==> src/rtl/datalogger_pkg.sv <==
//------------------------------------------------------------------------------
// Module   : datalogger_pkg
// Brief    : Register map, bit positions and CONTROL layout for the capture FIFO.
// Revision : 1.0
//------------------------------------------------------------------------------
`default_nettype none

package datalogger_pkg;

  localparam logic [1:0] ADDR_DATA    = 2'd0;
  localparam logic [1:0] ADDR_STATUS  = 2'd1;
  localparam logic [1:0] ADDR_CONTROL = 2'd2;
  localparam logic [1:0] ADDR_DROPS   = 2'd3;

  localparam int ST_EMPTY_BIT   = 16;
  localparam int ST_FULL_BIT    = 17;
  localparam int ST_OVF_BIT     = 18;

  localparam int CTRL_EN_BIT    = 0;
  localparam int CTRL_CLR_BIT   = 1;
  localparam int CTRL_IRQEN_BIT = 2;
  localparam int CTRL_THR_LSB   = 8;

  typedef struct packed {
    logic [7:0] threshold;
    logic       irq_en;
    logic       enable;
  } ctrl_t;

  function automatic ctrl_t decode_ctrl(input logic [31:0] i_word);
    ctrl_t w_c;
    w_c.threshold = i_word[CTRL_THR_LSB +: 8];
    w_c.irq_en    = i_word[CTRL_IRQEN_BIT];
    w_c.enable    = i_word[CTRL_EN_BIT];
    return w_c;
  endfunction

  // Clear is a pulse, so its bit always reads back as zero.
  function automatic logic [31:0] encode_ctrl(input ctrl_t i_c);
    logic [31:0] w_word;
    w_word                      = '0;
    w_word[CTRL_THR_LSB +: 8]   = i_c.threshold;
    w_word[CTRL_IRQEN_BIT]      = i_c.irq_en;
    w_word[CTRL_EN_BIT]         = i_c.enable;
    return w_word;
  endfunction

endpackage

`default_nettype wire

==> src/rtl/datalogger_sync_fifo.sv <==
//------------------------------------------------------------------------------
// Module   : datalogger_sync_fifo
// Brief    : Single-clock FIFO with extra-bit wrap pointers and flush.
// Revision : 1.0
//------------------------------------------------------------------------------
`default_nettype none

module datalogger_sync_fifo #(
  parameter int WIDTH = 32,
  parameter int DEPTH = 64,
  parameter int LVL_W = $clog2(DEPTH) + 1
) (
  input  logic             clk,
  input  logic             rst,
  input  logic             i_push,
  input  logic             i_pop,
  input  logic             i_flush,
  input  logic [WIDTH-1:0] i_din,
  output logic [WIDTH-1:0] o_dout,
  output logic [LVL_W-1:0] o_level,
  output logic             o_empty,
  output logic             o_full
);

  localparam int IDX_W = LVL_W - 1;

  logic [WIDTH-1:0] r_mem [DEPTH];
  logic [LVL_W-1:0] r_wptr;
  logic [LVL_W-1:0] r_rptr;
  logic [LVL_W-1:0] w_level;
  logic             w_empty;
  logic             w_full;
  logic             w_do_push;
  logic             w_do_pop;

  assign w_level = r_wptr - r_rptr;
  assign w_empty = (r_wptr == r_rptr);
  assign w_full  = (w_level == LVL_W'(DEPTH));

  // A push into a full FIFO is accepted only when the head leaves in the same cycle.
  assign w_do_pop  = i_pop && !w_empty && !i_flush;
  assign w_do_push = i_push && (!w_full || w_do_pop) && !i_flush;

  always_ff @(posedge clk or posedge rst) begin
    if (rst) begin
      r_wptr <= '0;
      r_rptr <= '0;
    end else if (i_flush) begin
      r_wptr <= '0;
      r_rptr <= '0;
    end else begin
      if (w_do_push) r_wptr <= r_wptr + 1'b1;
      if (w_do_pop)  r_rptr <= r_rptr + 1'b1;
    end
  end

  always_ff @(posedge clk) begin
    if (w_do_push) r_mem[r_wptr[IDX_W-1:0]] <= i_din;
  end

  assign o_dout  = r_mem[r_rptr[IDX_W-1:0]];
  assign o_level = w_level;
  assign o_empty = w_empty;
  assign o_full  = w_full;

endmodule

`default_nettype wire

==> src/rtl/datalogger_capture_fifo.sv <==
//------------------------------------------------------------------------------
// Module   : datalogger_capture_fifo
// Brief    : Timestamped sample capture FIFO behind an Avalon-MM slave window.
// Revision : 1.0
//------------------------------------------------------------------------------
`default_nettype none

module datalogger_capture_fifo
  import datalogger_pkg::*;
#(
  parameter int DATA_W = 16,
  parameter int TS_W   = 16,
  parameter int DEPTH  = 64,
  parameter int LVL_W  = $clog2(DEPTH) + 1
) (
  input  logic              clk_clk,
  input  logic              reset_reset,
  input  logic [DATA_W-1:0] sample_data,
  input  logic              sample_valid,
  input  logic [1:0]        avs_address,
  input  logic              avs_read,
  input  logic              avs_write,
  input  logic [31:0]       avs_writedata,
  output logic [31:0]       avs_readdata,
  output logic              avs_readdatavalid,
  output logic              irq
);

  ctrl_t             r_ctrl;
  logic [TS_W-1:0]   r_ts;
  logic [15:0]       r_drops;
  logic              r_ovf;
  logic [31:0]       r_rdata;
  logic              r_rdv;
  logic              r_irq;

  logic [31:0]       w_dout;
  logic [LVL_W-1:0]  w_level;
  logic              w_empty;
  logic              w_full;
  logic              w_rd_data;
  logic              w_wr_ctrl;
  logic              w_wr_status;
  logic              w_clear;
  logic              w_push;
  logic              w_pop;
  logic              w_drop;
  logic [31:0]       w_status;
  logic [31:0]       w_rd_mux;
  logic [15:0]       w_level16;
  logic [15:0]       w_thr16;

  assign w_rd_data   = avs_read && (avs_address == ADDR_DATA);
  assign w_wr_ctrl   = avs_write && (avs_address == ADDR_CONTROL);
  assign w_wr_status = avs_write && (avs_address == ADDR_STATUS);
  assign w_clear     = w_wr_ctrl && avs_writedata[CTRL_CLR_BIT];

  // Clear beats a same-cycle sample, so the push is suppressed outright.
  assign w_pop  = w_rd_data && !w_empty;
  assign w_push = sample_valid && r_ctrl.enable && !w_clear;
  assign w_drop = w_push && w_full && !w_pop;

  datalogger_sync_fifo #(
    .WIDTH (32),
    .DEPTH (DEPTH),
    .LVL_W (LVL_W)
  ) u_fifo (
    .clk     (clk_clk),
    .rst     (reset_reset),
    .i_push  (w_push),
    .i_pop   (w_pop),
    .i_flush (w_clear),
    .i_din   ({r_ts, sample_data}),
    .o_dout  (w_dout),
    .o_level (w_level),
    .o_empty (w_empty),
    .o_full  (w_full)
  );

  assign w_level16 = 16'(w_level);
  assign w_thr16   = {8'h00, r_ctrl.threshold};

  always_comb begin
    w_status               = '0;
    w_status[15:0]         = w_level16;
    w_status[ST_EMPTY_BIT] = w_empty;
    w_status[ST_FULL_BIT]  = w_full;
    w_status[ST_OVF_BIT]   = r_ovf;
  end

  always_comb begin
    w_rd_mux = '0;
    case (avs_address)
      ADDR_DATA:    w_rd_mux = w_empty ? 32'h0 : w_dout;
      ADDR_STATUS:  w_rd_mux = w_status;
      ADDR_CONTROL: w_rd_mux = encode_ctrl(r_ctrl);
      ADDR_DROPS:   w_rd_mux = {16'h0000, r_drops};
      default:      w_rd_mux = '0;
    endcase
  end

  always_ff @(posedge clk_clk or posedge reset_reset) begin
    if (reset_reset) begin
      r_ctrl  <= '0;
      r_ts    <= '0;
      r_drops <= '0;
      r_ovf   <= 1'b0;
      r_rdata <= '0;
      r_rdv   <= 1'b0;
      r_irq   <= 1'b0;
    end else begin
      r_rdv <= avs_read;
      if (avs_read) r_rdata <= w_rd_mux;

      if (w_wr_ctrl) r_ctrl <= decode_ctrl(avs_writedata);

      if (w_clear)             r_ts <= '0;
      else if (r_ctrl.enable)  r_ts <= r_ts + 1'b1;

      if (w_clear)                          r_drops <= '0;
      else if (w_drop && r_drops != 16'hFFFF) r_drops <= r_drops + 16'd1;

      // A drop in the same cycle as a clear-overflow write keeps the flag set.
      if (w_clear)                                       r_ovf <= 1'b0;
      else if (w_drop)                                   r_ovf <= 1'b1;
      else if (w_wr_status && avs_writedata[ST_OVF_BIT]) r_ovf <= 1'b0;

      r_irq <= r_ctrl.irq_en && (r_ctrl.threshold != 8'h00) && (w_level16 >= w_thr16);
    end
  end

  assign avs_readdata      = r_rdata;
  assign avs_readdatavalid = r_rdv;
  assign irq               = r_irq;

endmodule

`default_nettype wire

==> config.mk <==
export PLATFORM = asap7
export DESIGN_NAME = datalogger_capture_fifo
export DESIGN_NICKNAME = d
export VERILOG_FILES = /design/src/rtl/datalogger_pkg.sv /design/src/rtl/datalogger_sync_fifo.sv /design/src/rtl/datalogger_capture_fifo.sv
export SDC_FILE = /design/constraint.sdc
export NUM_CORES = 2
export LEC_CHECK = 0
export BUFFER_PORTS_ARGS = -buffer_cell BUFx4_ASAP7_75t_R
export CAP_MARGIN = 20
export CELL_PAD_IN_SITES_DETAIL_PLACEMENT = 0
export CELL_PAD_IN_SITES_GLOBAL_PLACEMENT = 2
export CORE_ASPECT_RATIO = 0.8
export CORE_MARGIN = 2.5
export CORE_UTILIZATION = 43
export CORNER = TC
export DETAILED_ROUTE_END_ITERATION = 8
export PLACE_DENSITY = 0.94
export SYNTH_ARGS = -nofsm -noshare
export SYNTH_HDL_FRONTEND = slang
export SYNTH_SLANG_ARGS = --single-unit
==> constraint.sdc <==
# times in ps, capacitances in fF
create_clock -name clk_clk -period 735 [get_ports clk_clk]
set_input_delay 73.5 -clock clk_clk [delete_from_list [all_inputs] [get_ports clk_clk]]
set_output_delay 73.5 -clock clk_clk [all_outputs]
set_load 5 [all_outputs]
==> asap7_excerpts/config.mk <==
# From asap7/config.mk (excerpt)
# The design's config.mk overrides what is set with ?=.
export DONT_USE_CELLS          = *x1p*_ASAP7* *xp*_ASAP7*
export DONT_USE_CELLS          += SDF* ICG*
export PLACE_DENSITY ?= 0.60
export MIN_ROUTING_LAYER       ?= M2
export MIN_CLK_ROUTING_LAYER   ?= M4
export MAX_ROUTING_LAYER       ?= M7
==> asap7_excerpts/tech.lef <==
# From asap7/lef/asap7_tech_1x_201209.lef (excerpt)
LAYER M2
  TYPE ROUTING ;
  DIRECTION HORIZONTAL ;
  WIDTH 0.018 ;
  PITCH 0.045 0.036 ;
END M2
LAYER M3
  TYPE ROUTING ;
  DIRECTION VERTICAL ;
  PITCH 0.036 ;
  WIDTH 0.018 ;
END M3
LAYER M4
  TYPE ROUTING ;
  DIRECTION HORIZONTAL ;
  PITCH 0.048 ;
  WIDTH 0.024 ;
END M4
LAYER M5
  TYPE ROUTING ;
  DIRECTION VERTICAL ;
  PITCH 0.048 ;
  WIDTH 0.024 ;
END M5
LAYER M6
  TYPE ROUTING ;
  DIRECTION HORIZONTAL ;
  PITCH 0.064 ;
  WIDTH 0.032 ;
END M6
LAYER M7
  TYPE ROUTING ;
  DIRECTION VERTICAL ;
  PITCH 0.064 ;
  WIDTH 0.032 ;
  TYPE ROUTING ;
  DIRECTION VERTICAL ;
END M7
# From asap7/lef/asap7sc7p5t_28_R_1x_220121a.lef (excerpt)
SITE asap7sc7p5t
  CLASS CORE ;
  SIZE 0.054 BY 0.270 ;
END asap7sc7p5t
==> asap7_excerpts/setRC.tcl <==
# From asap7/setRC.tcl (excerpt)
# kohm/um and fF/um, for estimates until the routed wires are extracted.
set_layer_rc -layer M2 -resistance 4.62311E-02 -capacitance 1.84542E-01
set_layer_rc -layer M3 -resistance 3.63251E-02 -capacitance 1.53955E-01
set_layer_rc -layer M4 -resistance 2.03083E-02 -capacitance 1.89434E-01
set_layer_rc -layer M5 -resistance 1.93005E-02 -capacitance 1.71593E-01
set_layer_rc -layer M6 -resistance 1.18619E-02 -capacitance 1.76146E-01
set_layer_rc -layer M7 -resistance 1.25311E-02 -capacitance 1.47030E-01
set_wire_rc -signal -resistance 3.23151E-02 -capacitance 1.73323E-01
set_wire_rc -clock -resistance 5.13971E-02 -capacitance 1.44549E-01
==> asap7_excerpts/cells.lib <==
/* Parts of the Liberty data used for synthesis and timing (excerpt, values as in the source).
   Cells: for some kinds of gate, the type with the most total area after synthesis. It also covers
   part of the worst setup path after synthesis. Some of that path's arcs have their delay table, in
   full. The other tables are samples, cut to their first index points. Units and nominal
   conditions, the same in each file, are given once. Other cells, attributes and tables are
   omitted. */
/* asap7/lib/NLDM/asap7sc7p5t_AO_RVT_TT_nldm_211120.lib.gz */
library (asap7sc7p5t_AO_RVT_TT_nldm_211120) {
  delay_model : table_lookup;
  capacitive_load_unit (1,ff);
  leakage_power_unit : "1pW";
  time_unit : "1ps";
  voltage_unit : "1V";
  nom_temperature : 25;
  nom_voltage : 0.7;
  operating_conditions (PVT_0P7V_25C) {
    process : 1;
    temperature : 25;
    voltage : 0.7;
  }
  cell (AOI21x1_ASAP7_75t_R) {
    area : 0.11664;
    leakage_power () {
      value : 126.959;
    }
    pin (Y) {
      direction : output;
      function : "(!A1 * !B) + (!A2 * !B)";
    }
    pin (A1) {
      direction : input;
      capacitance : 1.11252;
      rise_capacitance : 1.09883;
      fall_capacitance : 1.11252;
    }
    pin (A2) {
      direction : input;
      capacitance : 0.963289;
      rise_capacitance : 0.963289;
      fall_capacitance : 0.962465;
    }
    pin (B) {
      direction : input;
      capacitance : 1.13437;
      rise_capacitance : 1.13437;
      fall_capacitance : 1.1324;
    }
  }
}
/* asap7/lib/NLDM/asap7sc7p5t_INVBUF_RVT_TT_nldm_220122.lib.gz */
library (asap7sc7p5t_INVBUF_RVT_TT_nldm_211120) {
  lu_table_template (delay_template_7x7_x1) {
    variable_1 : input_net_transition;
    variable_2 : total_output_net_capacitance;
  }
  cell (BUFx4f_ASAP7_75t_R) {
    area : 0.11664;
    pin (Y) {
      direction : output;
      function : "A";
      timing () {
        related_pin : "A";
        timing_sense : positive_unate;
        timing_type : combinational;
        cell_fall (delay_template_7x7_x1) {
          index_1 ("5, 10, 20, 40, 80, 160, 320");
          index_2 ("2.88, 5.76, 11.52, 23.04, 46.08, 92.16, 184.32");
          values ( \
            "17.5583, 20.5875, 25.786, 35.4786, 54.4053, 92.0389, 167.31", \
            "19.3682, 22.2991, 27.5197, 37.2111, 56.1482, 93.8248, 169.025", \
            "22.941, 25.9408, 31.1485, 40.7929, 59.7147, 97.3682, 172.606", \
            "29.1482, 32.2832, 37.5894, 47.3104, 66.2207, 103.872, 179.093", \
            "37.6572, 41.0096, 46.4767, 56.3074, 75.2479, 112.885, 188.077", \
            "49.3272, 53.0293, 58.8719, 68.9032, 87.8997, 125.603, 200.791", \
            "65.1714, 69.4228, 75.8664, 86.4103, 105.288, 142.726, 217.684" \
          );
        }
      }
    }
    pin (A) {
      direction : input;
      capacitance : 1.00419;
      rise_capacitance : 1.00419;
      fall_capacitance : 1.00375;
    }
  }
  cell (INVx1_ASAP7_75t_R) {
    area : 0.04374;
    pin (Y) {
      direction : output;
      function : "!A";
      timing () {
        related_pin : "A";
        timing_sense : negative_unate;
        timing_type : combinational;
        cell_rise (delay_template_7x7_x1) {
          index_1 ("5, 10, 20, 40, 80, 160, 320");
          index_2 ("0.72, 1.44, 2.88, 5.76, 11.52, 23.04, 46.08");
          values ( \
            "6.90715, 9.84125, 15.5755, 26.9756, 49.6911, 95.0852, 185.841", \
            "8.69936, 11.6159, 17.3129, 28.738, 51.4415, 96.774, 187.526", \
            "11.5932, 15.2686, 21.1646, 32.4575, 55.0418, 100.506, 191.151", \
            "15.6899, 20.6986, 28.2361, 39.9619, 62.513, 107.798, 198.791", \
            "21.0838, 28.1233, 38.7407, 54.3196, 77.9532, 123.03, 213.516", \
            "28.5652, 38.3047, 53.061, 74.7708, 106.1, 154.007, 243.749", \
            "38.8422, 52.0426, 72.259, 102.852, 146.785, 210.057, 305.864" \
          );
        }
      }
    }
    pin (A) {
      direction : input;
      capacitance : 0.619928;
      rise_capacitance : 0.619928;
      fall_capacitance : 0.619647;
    }
  }
}
/* asap7/lib/NLDM/asap7sc7p5t_OA_RVT_TT_nldm_211120.lib.gz */
library (asap7sc7p5t_OA_RVT_TT_nldm_211120) {
  lu_table_template (delay_template_7x7_x1) {
    variable_1 : input_net_transition;
    variable_2 : total_output_net_capacitance;
  }
  cell (OA211x2_ASAP7_75t_R) {
    area : 0.11664;
    leakage_power () {
      value : 158.446;
    }
    pin (Y) {
      direction : output;
      function : "(A1 * B * C) + (A2 * B * C)";
      timing () {
        related_pin : "A2";
        timing_sense : positive_unate;
        timing_type : combinational;
        cell_fall (delay_template_7x7_x1) {
          index_1 ("5, 10, 20, 40, 80, 160, 320");
          index_2 ("1.44, 2.88, 5.76, 11.52, 23.04, 46.08, 92.16");
          values ( \
            "31.5578, 35.5282, 41.8861, 52.5695, 72.0952, 109.872, 184.95", \
            "32.887, 36.8456, 43.1907, 53.945, 73.4635, 111.245, 186.321", \
            "35.7935, 39.7477, 46.1009, 56.8596, 76.3913, 114.163, 189.254", \
            "42.454, 46.3592, 52.7151, 63.1819, 82.8913, 120.75, 195.743", \
            "53.2941, 57.3994, 63.9327, 74.7721, 94.315, 132.015, 206.982", \
            "68.507, 72.948, 79.8174, 90.9587, 110.754, 148.618, 223.711", \
            "90.3945, 95.163, 102.684, 114.278, 134.36, 172.45, 247.637" \
          );
        }
      }
    }
    pin (A1) {
      direction : input;
      capacitance : 0.488092;
      rise_capacitance : 0.483123;
      fall_capacitance : 0.488092;
    }
    pin (A2) {
      direction : input;
      capacitance : 0.516908;
      rise_capacitance : 0.516651;
      fall_capacitance : 0.516908;
    }
    pin (B) {
      direction : input;
      capacitance : 0.393812;
      rise_capacitance : 0.393812;
      fall_capacitance : 0.387549;
    }
    pin (C) {
      direction : input;
      capacitance : 0.404454;
      rise_capacitance : 0.404454;
      fall_capacitance : 0.395856;
    }
  }
}
/* asap7/lib/NLDM/asap7sc7p5t_SEQ_RVT_TT_nldm_220123.lib */
library (asap7sc7p5t_SEQ_RVT_TT_nldm_220123) {
  power_lut_template (passive_power_template_7x1) {
    variable_1 : input_transition_time;
  }
  cell (DFFHQNx1_ASAP7_75t_R) {
    area : 0.2916;
    leakage_power () {
      value : 229.737;
    }
    pin (QN) {
      direction : output;
      function : "IQN";
    }
    pin (CLK) {
      direction : input;
      capacitance : 0.474736;
      rise_capacitance : 0.474467;
      fall_capacitance : 0.474736;
      internal_power () {
        when : "(!D * !QN)";
        fall_power (passive_power_template_7x1) {
          index_1 ("5, 10, 20");
          values ( \
            "0.573837, 0.570405, 0.564506" \
          );
        }
      }
    }
    pin (D) {
      direction : input;
      capacitance : 0.558822;
      rise_capacitance : 0.558822;
      fall_capacitance : 0.555706;
    }
    ff (IQN,IQNN) {
      clocked_on : "CLK";
      next_state : "!D";
    }
  }
}
/* asap7/lib/NLDM/asap7sc7p5t_SIMPLE_RVT_TT_nldm_211120.lib.gz */
library (asap7sc7p5t_SIMPLE_RVT_TT_nldm_211120) {
  power_lut_template (power_template_7x7_x1) {
    variable_1 : input_transition_time;
    variable_2 : total_output_net_capacitance;
  }
  cell (AND3x1_ASAP7_75t_R) {
    area : 0.08748;
    leakage_power () {
      value : 100.76;
    }
    pin (Y) {
      direction : output;
      function : "(A * B * C)";
      internal_power () {
        related_pin : "C";
        rise_power (power_template_7x7_x1) {
          index_1 ("5, 10");
          index_2 ("0.72, 1.44");
          values ( \
            "0.0961498, 0.100344", \
            "0.092988, 0.09699" \
          );
        }
      }
    }
    pin (A) {
      direction : input;
      capacitance : 0.589755;
      rise_capacitance : 0.589102;
      fall_capacitance : 0.589755;
    }
    pin (B) {
      direction : input;
      capacitance : 0.553015;
      rise_capacitance : 0.553015;
      fall_capacitance : 0.541101;
    }
    pin (C) {
      direction : input;
      capacitance : 0.55229;
      rise_capacitance : 0.55229;
      fall_capacitance : 0.539277;
    }
  }
  cell (NAND2x1_ASAP7_75t_R) {
    area : 0.08748;
    leakage_power () {
      value : 91.2355;
    }
    pin (Y) {
      direction : output;
      function : "(!A) + (!B)";
    }
    pin (A) {
      direction : input;
      capacitance : 0.990183;
      rise_capacitance : 0.990183;
      fall_capacitance : 0.953971;
    }
    pin (B) {
      direction : input;
      capacitance : 0.990331;
      rise_capacitance : 0.988843;
      fall_capacitance : 0.990331;
    }
  }
}
# Cells and area after synthesis, for the excerpt's cell types
[synth_cell_usage]
columns = ["lib_cell", "count", "area_um2"]
rows = [
  ["DFFHQNx1", 2048, 597.197],
  ["AND3x1", 1616, 141.368],
  ["NAND2x1", 1403, 122.734],
  ["AOI21x1", 1035, 120.722],
  ["OA211x2", 958, 111.741],
  ["INVx1", 1222, 53.450],
  ["BUFx4f", 6, 0.700],
  ["types not in the excerpt (38)", 3955, 375.420],
  ["all cells", 12243, 1523.333],
]

# Worst setup path after synthesis, arc by arc
# Ideal clock, no wire load.
[synth_path_start]
path_type = "reg-to-reg"
launch_clk_at_ps = 0.0
[synth_path_arcs]
columns = ["lib_cell", "pins", "edge_in_out", "input_slew_ps", "fanout", "load_cap_fF", "cell_delay_ps", "out_arrival_ps"]
rows = [
  ["DFFASRHQNx1", "CLK->QN", "rise->fall", 0.0, 1, 0.53, 49.1, 49.1],
  ["BUFx2", "A->Y", "fall->fall", 19.5, 9, 5.61, 31.6, 80.7],
  ["INVx1", "A->Y", "fall->rise", 23.3, 2, 1.74, 17.4, 98.1],
  ["BUFx2", "A->Y", "rise->rise", 21.0, 10, 5.34, 30.9, 129.1],
  ["BUFx2", "A->Y", "rise->rise", 27.2, 10, 7.36, 36.8, 165.8],
  ["BUFx2", "A->Y", "rise->rise", 36.0, 10, 5.88, 36.2, 202.1],
  ["BUFx2", "A->Y", "rise->rise", 29.8, 10, 6.04, 34.8, 236.9],
  ["NAND2x1", "B->Y", "rise->fall", 30.4, 1, 1.49, 15.3, 252.2],
  ["FAx1", "CI->CON", "fall->rise", 17.8, 1, 0.62, 21.6, 273.8],
  ["INVx1", "A->Y", "rise->fall", 35.7, 2, 1.93, 19.0, 292.8],
  ["MAJx2", "C->Y", "fall->fall", 21.2, 3, 2.00, 33.3, 326.2],
  ["AO221x1", "B2->Y", "fall->fall", 14.7, 2, 1.75, 35.0, 361.1],
  ["AO21x1", "A1->Y", "fall->fall", 19.2, 3, 2.62, 31.5, 392.6],
  ["AO21x2", "A1->Y", "fall->fall", 22.0, 7, 3.72, 34.8, 427.4],
  ["OA211x2", "A2->Y", "fall->fall", 18.9, 1, 0.63, 33.2, 460.6],
  ["BUFx3", "A->Y", "fall->fall", 12.8, 9, 7.92, 27.8, 488.5],
  ["BUFx4f", "A->Y", "fall->fall", 22.2, 10, 6.48, 27.3, 515.7],
  ["AND2x4", "A->Y", "fall->fall", 15.7, 7, 6.98, 27.3, 543.1],
  ["BUFx6f", "A->Y", "fall->fall", 16.6, 10, 9.62, 24.8, 567.9],
  ["AOI21x1", "A2->Y", "fall->rise", 15.7, 1, 0.56, 12.3, 580.2],
]
[synth_path_end]
arrival_time_ps = 580.2
t_required_ps = 713.9
setup_slack_ps = 133.7

==> results.ini <==
[routing]
vias_per_cell=9.15
drt-m2-wl_um=15400
num_vias=112071
wl_m3_um=18800
wl_m4_um=6830
drt-total-wl_um=41800
wire_per_inst_um=3.41
first_iter_violations=2619
routed.top_layer=M6
drc_errors=0
ant_nets=0
first_pass_iters=5

[synth]
syn_inst=12243
yosysWarnings=1
synth_seq_area_share_pct=41.5
ys.flop_type=DFFHQNx1
synth_area_leaders=DFFHQNx1, AND3x1, NAND2x1
syn_area_per_cell_um2=0.124
synth_cell_type_count=45
ys_seq_elements=2139
synth_top_cell_area_share_pct=39.2
synth_area_mm2=0.00152
synthArstFlopShare_pct=4.25
synth_largest_area_cell=DFFHQNx1

[floorplan]
design.die.area_mm2=0.00417
rows=196
die_y_um=58.2
num_io_pins=89
die_w_um=71.5
fp.coreArea_mm2=0.00352
initial_utilization_pct=43.3

[critical_path]
required_ps=844
crit_arrival_ps=826
worst-path-max-fanout=105
endpoint_kind=flip-flop
cp-start-kind=flip-flop
path_class=reg -> reg

[clock_network]
htreeDepth=3
cts_buffer_depth=3
root_buffer=BUFx16f
cts.sinks=2139
clk_latency_ps=121
path_clk_slew_ps=20
cts_buffers=110
cts_tree=built

[sta]
finalSetupViolations=0
drv_slew=115
finalClockSkew_ps=19.9
period_minus_slack_ps=717
fin_ws_ps=17.8
timing.final.crit_share_pct=97.6
hold_violations=0
slew-limit-headroom_pct=-8.54
clock.fmax_mhz=1390
rsz0062_at_grt=no
timing.setup.tns_ps=0
worst_slew_pin_slew_ps=347

[outcome]
status=finished, violations left
violations=max-slew violations

[pwr]
p_per_area_mw_per_mm2=8200
p_switching_mw=4.41
p_int_mw=8.33
total_power_mw=12.7
vdd_drop_max_mv=4.92
switching_share_pct=34.6
power_frac_seq_pct=36.4
p_clk_share_pct=24.0
pwr-share-comb_pct=39.7
p_leak_nw=1470

[place]
io_buffer_count=68
dp.final_hpwl_um=25200
pre_cts_ws_ps=73.2
dp_cells=11980
gp_congestion=0.586

[global_routing]
globalRouteOverflowTotal=0
grtUsageTotal_pct=11.5
grt_max_degree=134
grt_pass1_wl_um=60100
grt_pass1_vias=97053

[worst_hold_path]
min_path_type=in -> reg

[final_layout]
fin_cells=12245
synthToLayoutAreaGrowth_pct=2.03
num_antenna_cells=0
fin_nets=11616
drive_gt1_share_pct=21.6

[flow_run]
cap_violations=0

==> cells in the mapped netlist (3+ instances only) <==
master / n
OAI22x1: 3
AND2x2: 299
XNOR2x2: 9
AND3x1: 1616
NAND2x1: 1403
AND4x1: 136
DFFASRHQNx1: 91
OR3x1: 560
AO221x1: 12
OR4x1: 7
OAI21x1: 52
AO32x1: 8
NAND2x2: 10
BUFx2: 1160
BUFx6f: 13
AOI211x1: 13
AOI21x1: 1035
BUFx3: 129
AND2x4: 3
DFFHQNx1: 2048
OA31x2: 4
AO21x1: 819
OR2x2: 25
BUFx4f: 6
OR5x1: 6
OA33x2: 26
INVx1: 1222
OA211x2: 958
OA21x2: 494
NOR2x1: 42
XOR2x2: 8
MAJx2: 6
==> final timing paths <==
| path | slack, ps | start | cells after the start | endpoint |
|---|---|---|---|---|
| worst max-delay path | 18 | u_fifo.r_rptr[0]$_DFFE_PP0P_ | 11 | avs_readdata[18]$_DFFE_PP0P_ |
| worst min-delay path | 24 | sample_data[5] | 2 | u_fifo.r_mem[49][5]$_DFFE_PP_ |
| worst max register to register | 18 | u_fifo.r_rptr[0]$_DFFE_PP0P_ | 11 | avs_readdata[18]$_DFFE_PP0P_ |
| worst min register to register | 51 | u_fifo.r_mem[56][17]$_DFFE_PP_ | 1 | u_fifo.r_mem[56][17]$_DFFE_PP_ |
| max in group asynchronous | 592 | reset_reset | 7 | u_fifo.r_wptr[4]$_DFFE_PP0P_ |
| min in group asynchronous | 34 | reset_reset | 6 | avs_readdatavalid$_DFF_PP0_ |
==> final cells by class <==
class                   instances  area (um^2)
multi-input cells            7572          740
repair buffers                423         44.9
tie cells                      91         3.98
clock buffers                 181         58.9
clock inverters                26         3.79
fillers                     16284         1960
flip-flops and latches       2139          632
well taps                     590         17.2
inverters                    1223         53.7
==> layer usage <==
layer / vias to the layer above / global-route usage (%)
M1: 39873 / -
M3: 8801 / 21.8
M7: - / 0
M2: 62930 / 28.4
M4: 459 / 4.81
M6: 0 / 0
M5: 8 / 1.21
==> layout by cell type (no fill, tap or decap), types with 10 or more instances in the layout <==
cell | Yosys | routed
AND2x2 | 299 | 299
AND3x1 | 1616 | 1616
AND4x1 | 136 | 136
AO21x1 | 819 | 793
AO21x2 | 1 | 27
AO221x1 | 12 | 12
AOI211x1 | 13 | 13
AOI21x1 | 1035 | 1035
BUFx10 | 0 | 38
BUFx2 | 1160 | 78
BUFx24 | 0 | 118
BUFx3 | 129 | 201
BUFx4 | 0 | 68
BUFx4f | 6 | 20
BUFx6f | 13 | 78
DFFASRHQNx1 | 91 | 91
DFFHQNx1 | 2048 | 2048
INVx1 | 1222 | 1216
INVx3 | 0 | 17
NAND2x1 | 1403 | 1403
NAND2x2 | 10 | 10
NOR2x1 | 42 | 42
OA211x2 | 958 | 958
OA21x2 | 494 | 494
OA33x2 | 26 | 26
OAI21x1 | 52 | 52
OR2x2 | 25 | 25
OR3x1 | 560 | 560
TIEHIx1 | 1 | 91
==> registers in the layout, indices dropped and copies added, names as in the netlist <==
name	flops
r_drops	16
r_ovf	1
r_ts	16
irq	1
u_fifo.r_mem	2048
avs_readdata	32
avs_readdatavalid	1
u_fifo.r_wptr	7
r_ctrl	10
u_fifo.r_rptr	7
==> power by group through the flow <==
stage | logic, mW | clock network (mW) | registers, mW
3_5_place_dp | 4.94 | 0 | 4.75
6_report | 5.05 | 3.06 | 4.63
3_3_place_gp | 4.91 | 0 | 4.74
4_1_cts | 4.96 | 3.05 | 4.64
2_1_floorplan | 4.34 | 0 | 4.70
5_1_grt | 5.22 | 3.15 | 4.65
==> through the flow <==
stage / util (%) / area, um^2 / hold slack, ps
global route: 44.2 / 1550 / 17.4
floorplan: - / 1530 / 50.2
finish: 44.2 / 1550 / 24.5
global placement: 42.2 / 1490 / 51.3
CTS: 44.1 / 1550 / 0.524
detailed placement: 42.2 / 1490 / 51.7
==> cells by family after synthesis <==
family                   after synthesis  share of synthesized area [%]
adder cells (fa/ha/maj)                7                         0.0651
XOR/XNOR                              17                          0.179
flip-flops                          2139                           41.5
AO/OA/AOI/OAI                       3438                           24.5
buffers and inverters               2531                           9.98
AND/OR/NAND/NOR                     4110                           23.8
other                                  1                        0.00287
==> timing repair <==
item	in CTS	in global routing
hold buffers	55	0
gates resized for setup	0	0
endpoints found under the hold margin	112	0
setup buffers	0	0
==> worst max-delay path, stage by stage (launching register included) <==
cell         delay (ps)
DFFASRHQNx1          96
BUFx10               49
BUFx10               56
BUFx24               46
BUFx6f               46
OA211x2             105
OR3x1                34
AND3x1               19
OR3x1                29
OA21x2               20
AO21x1               31
AO221x1              35
Note: power is estimated with default switching activity, not from simulation.
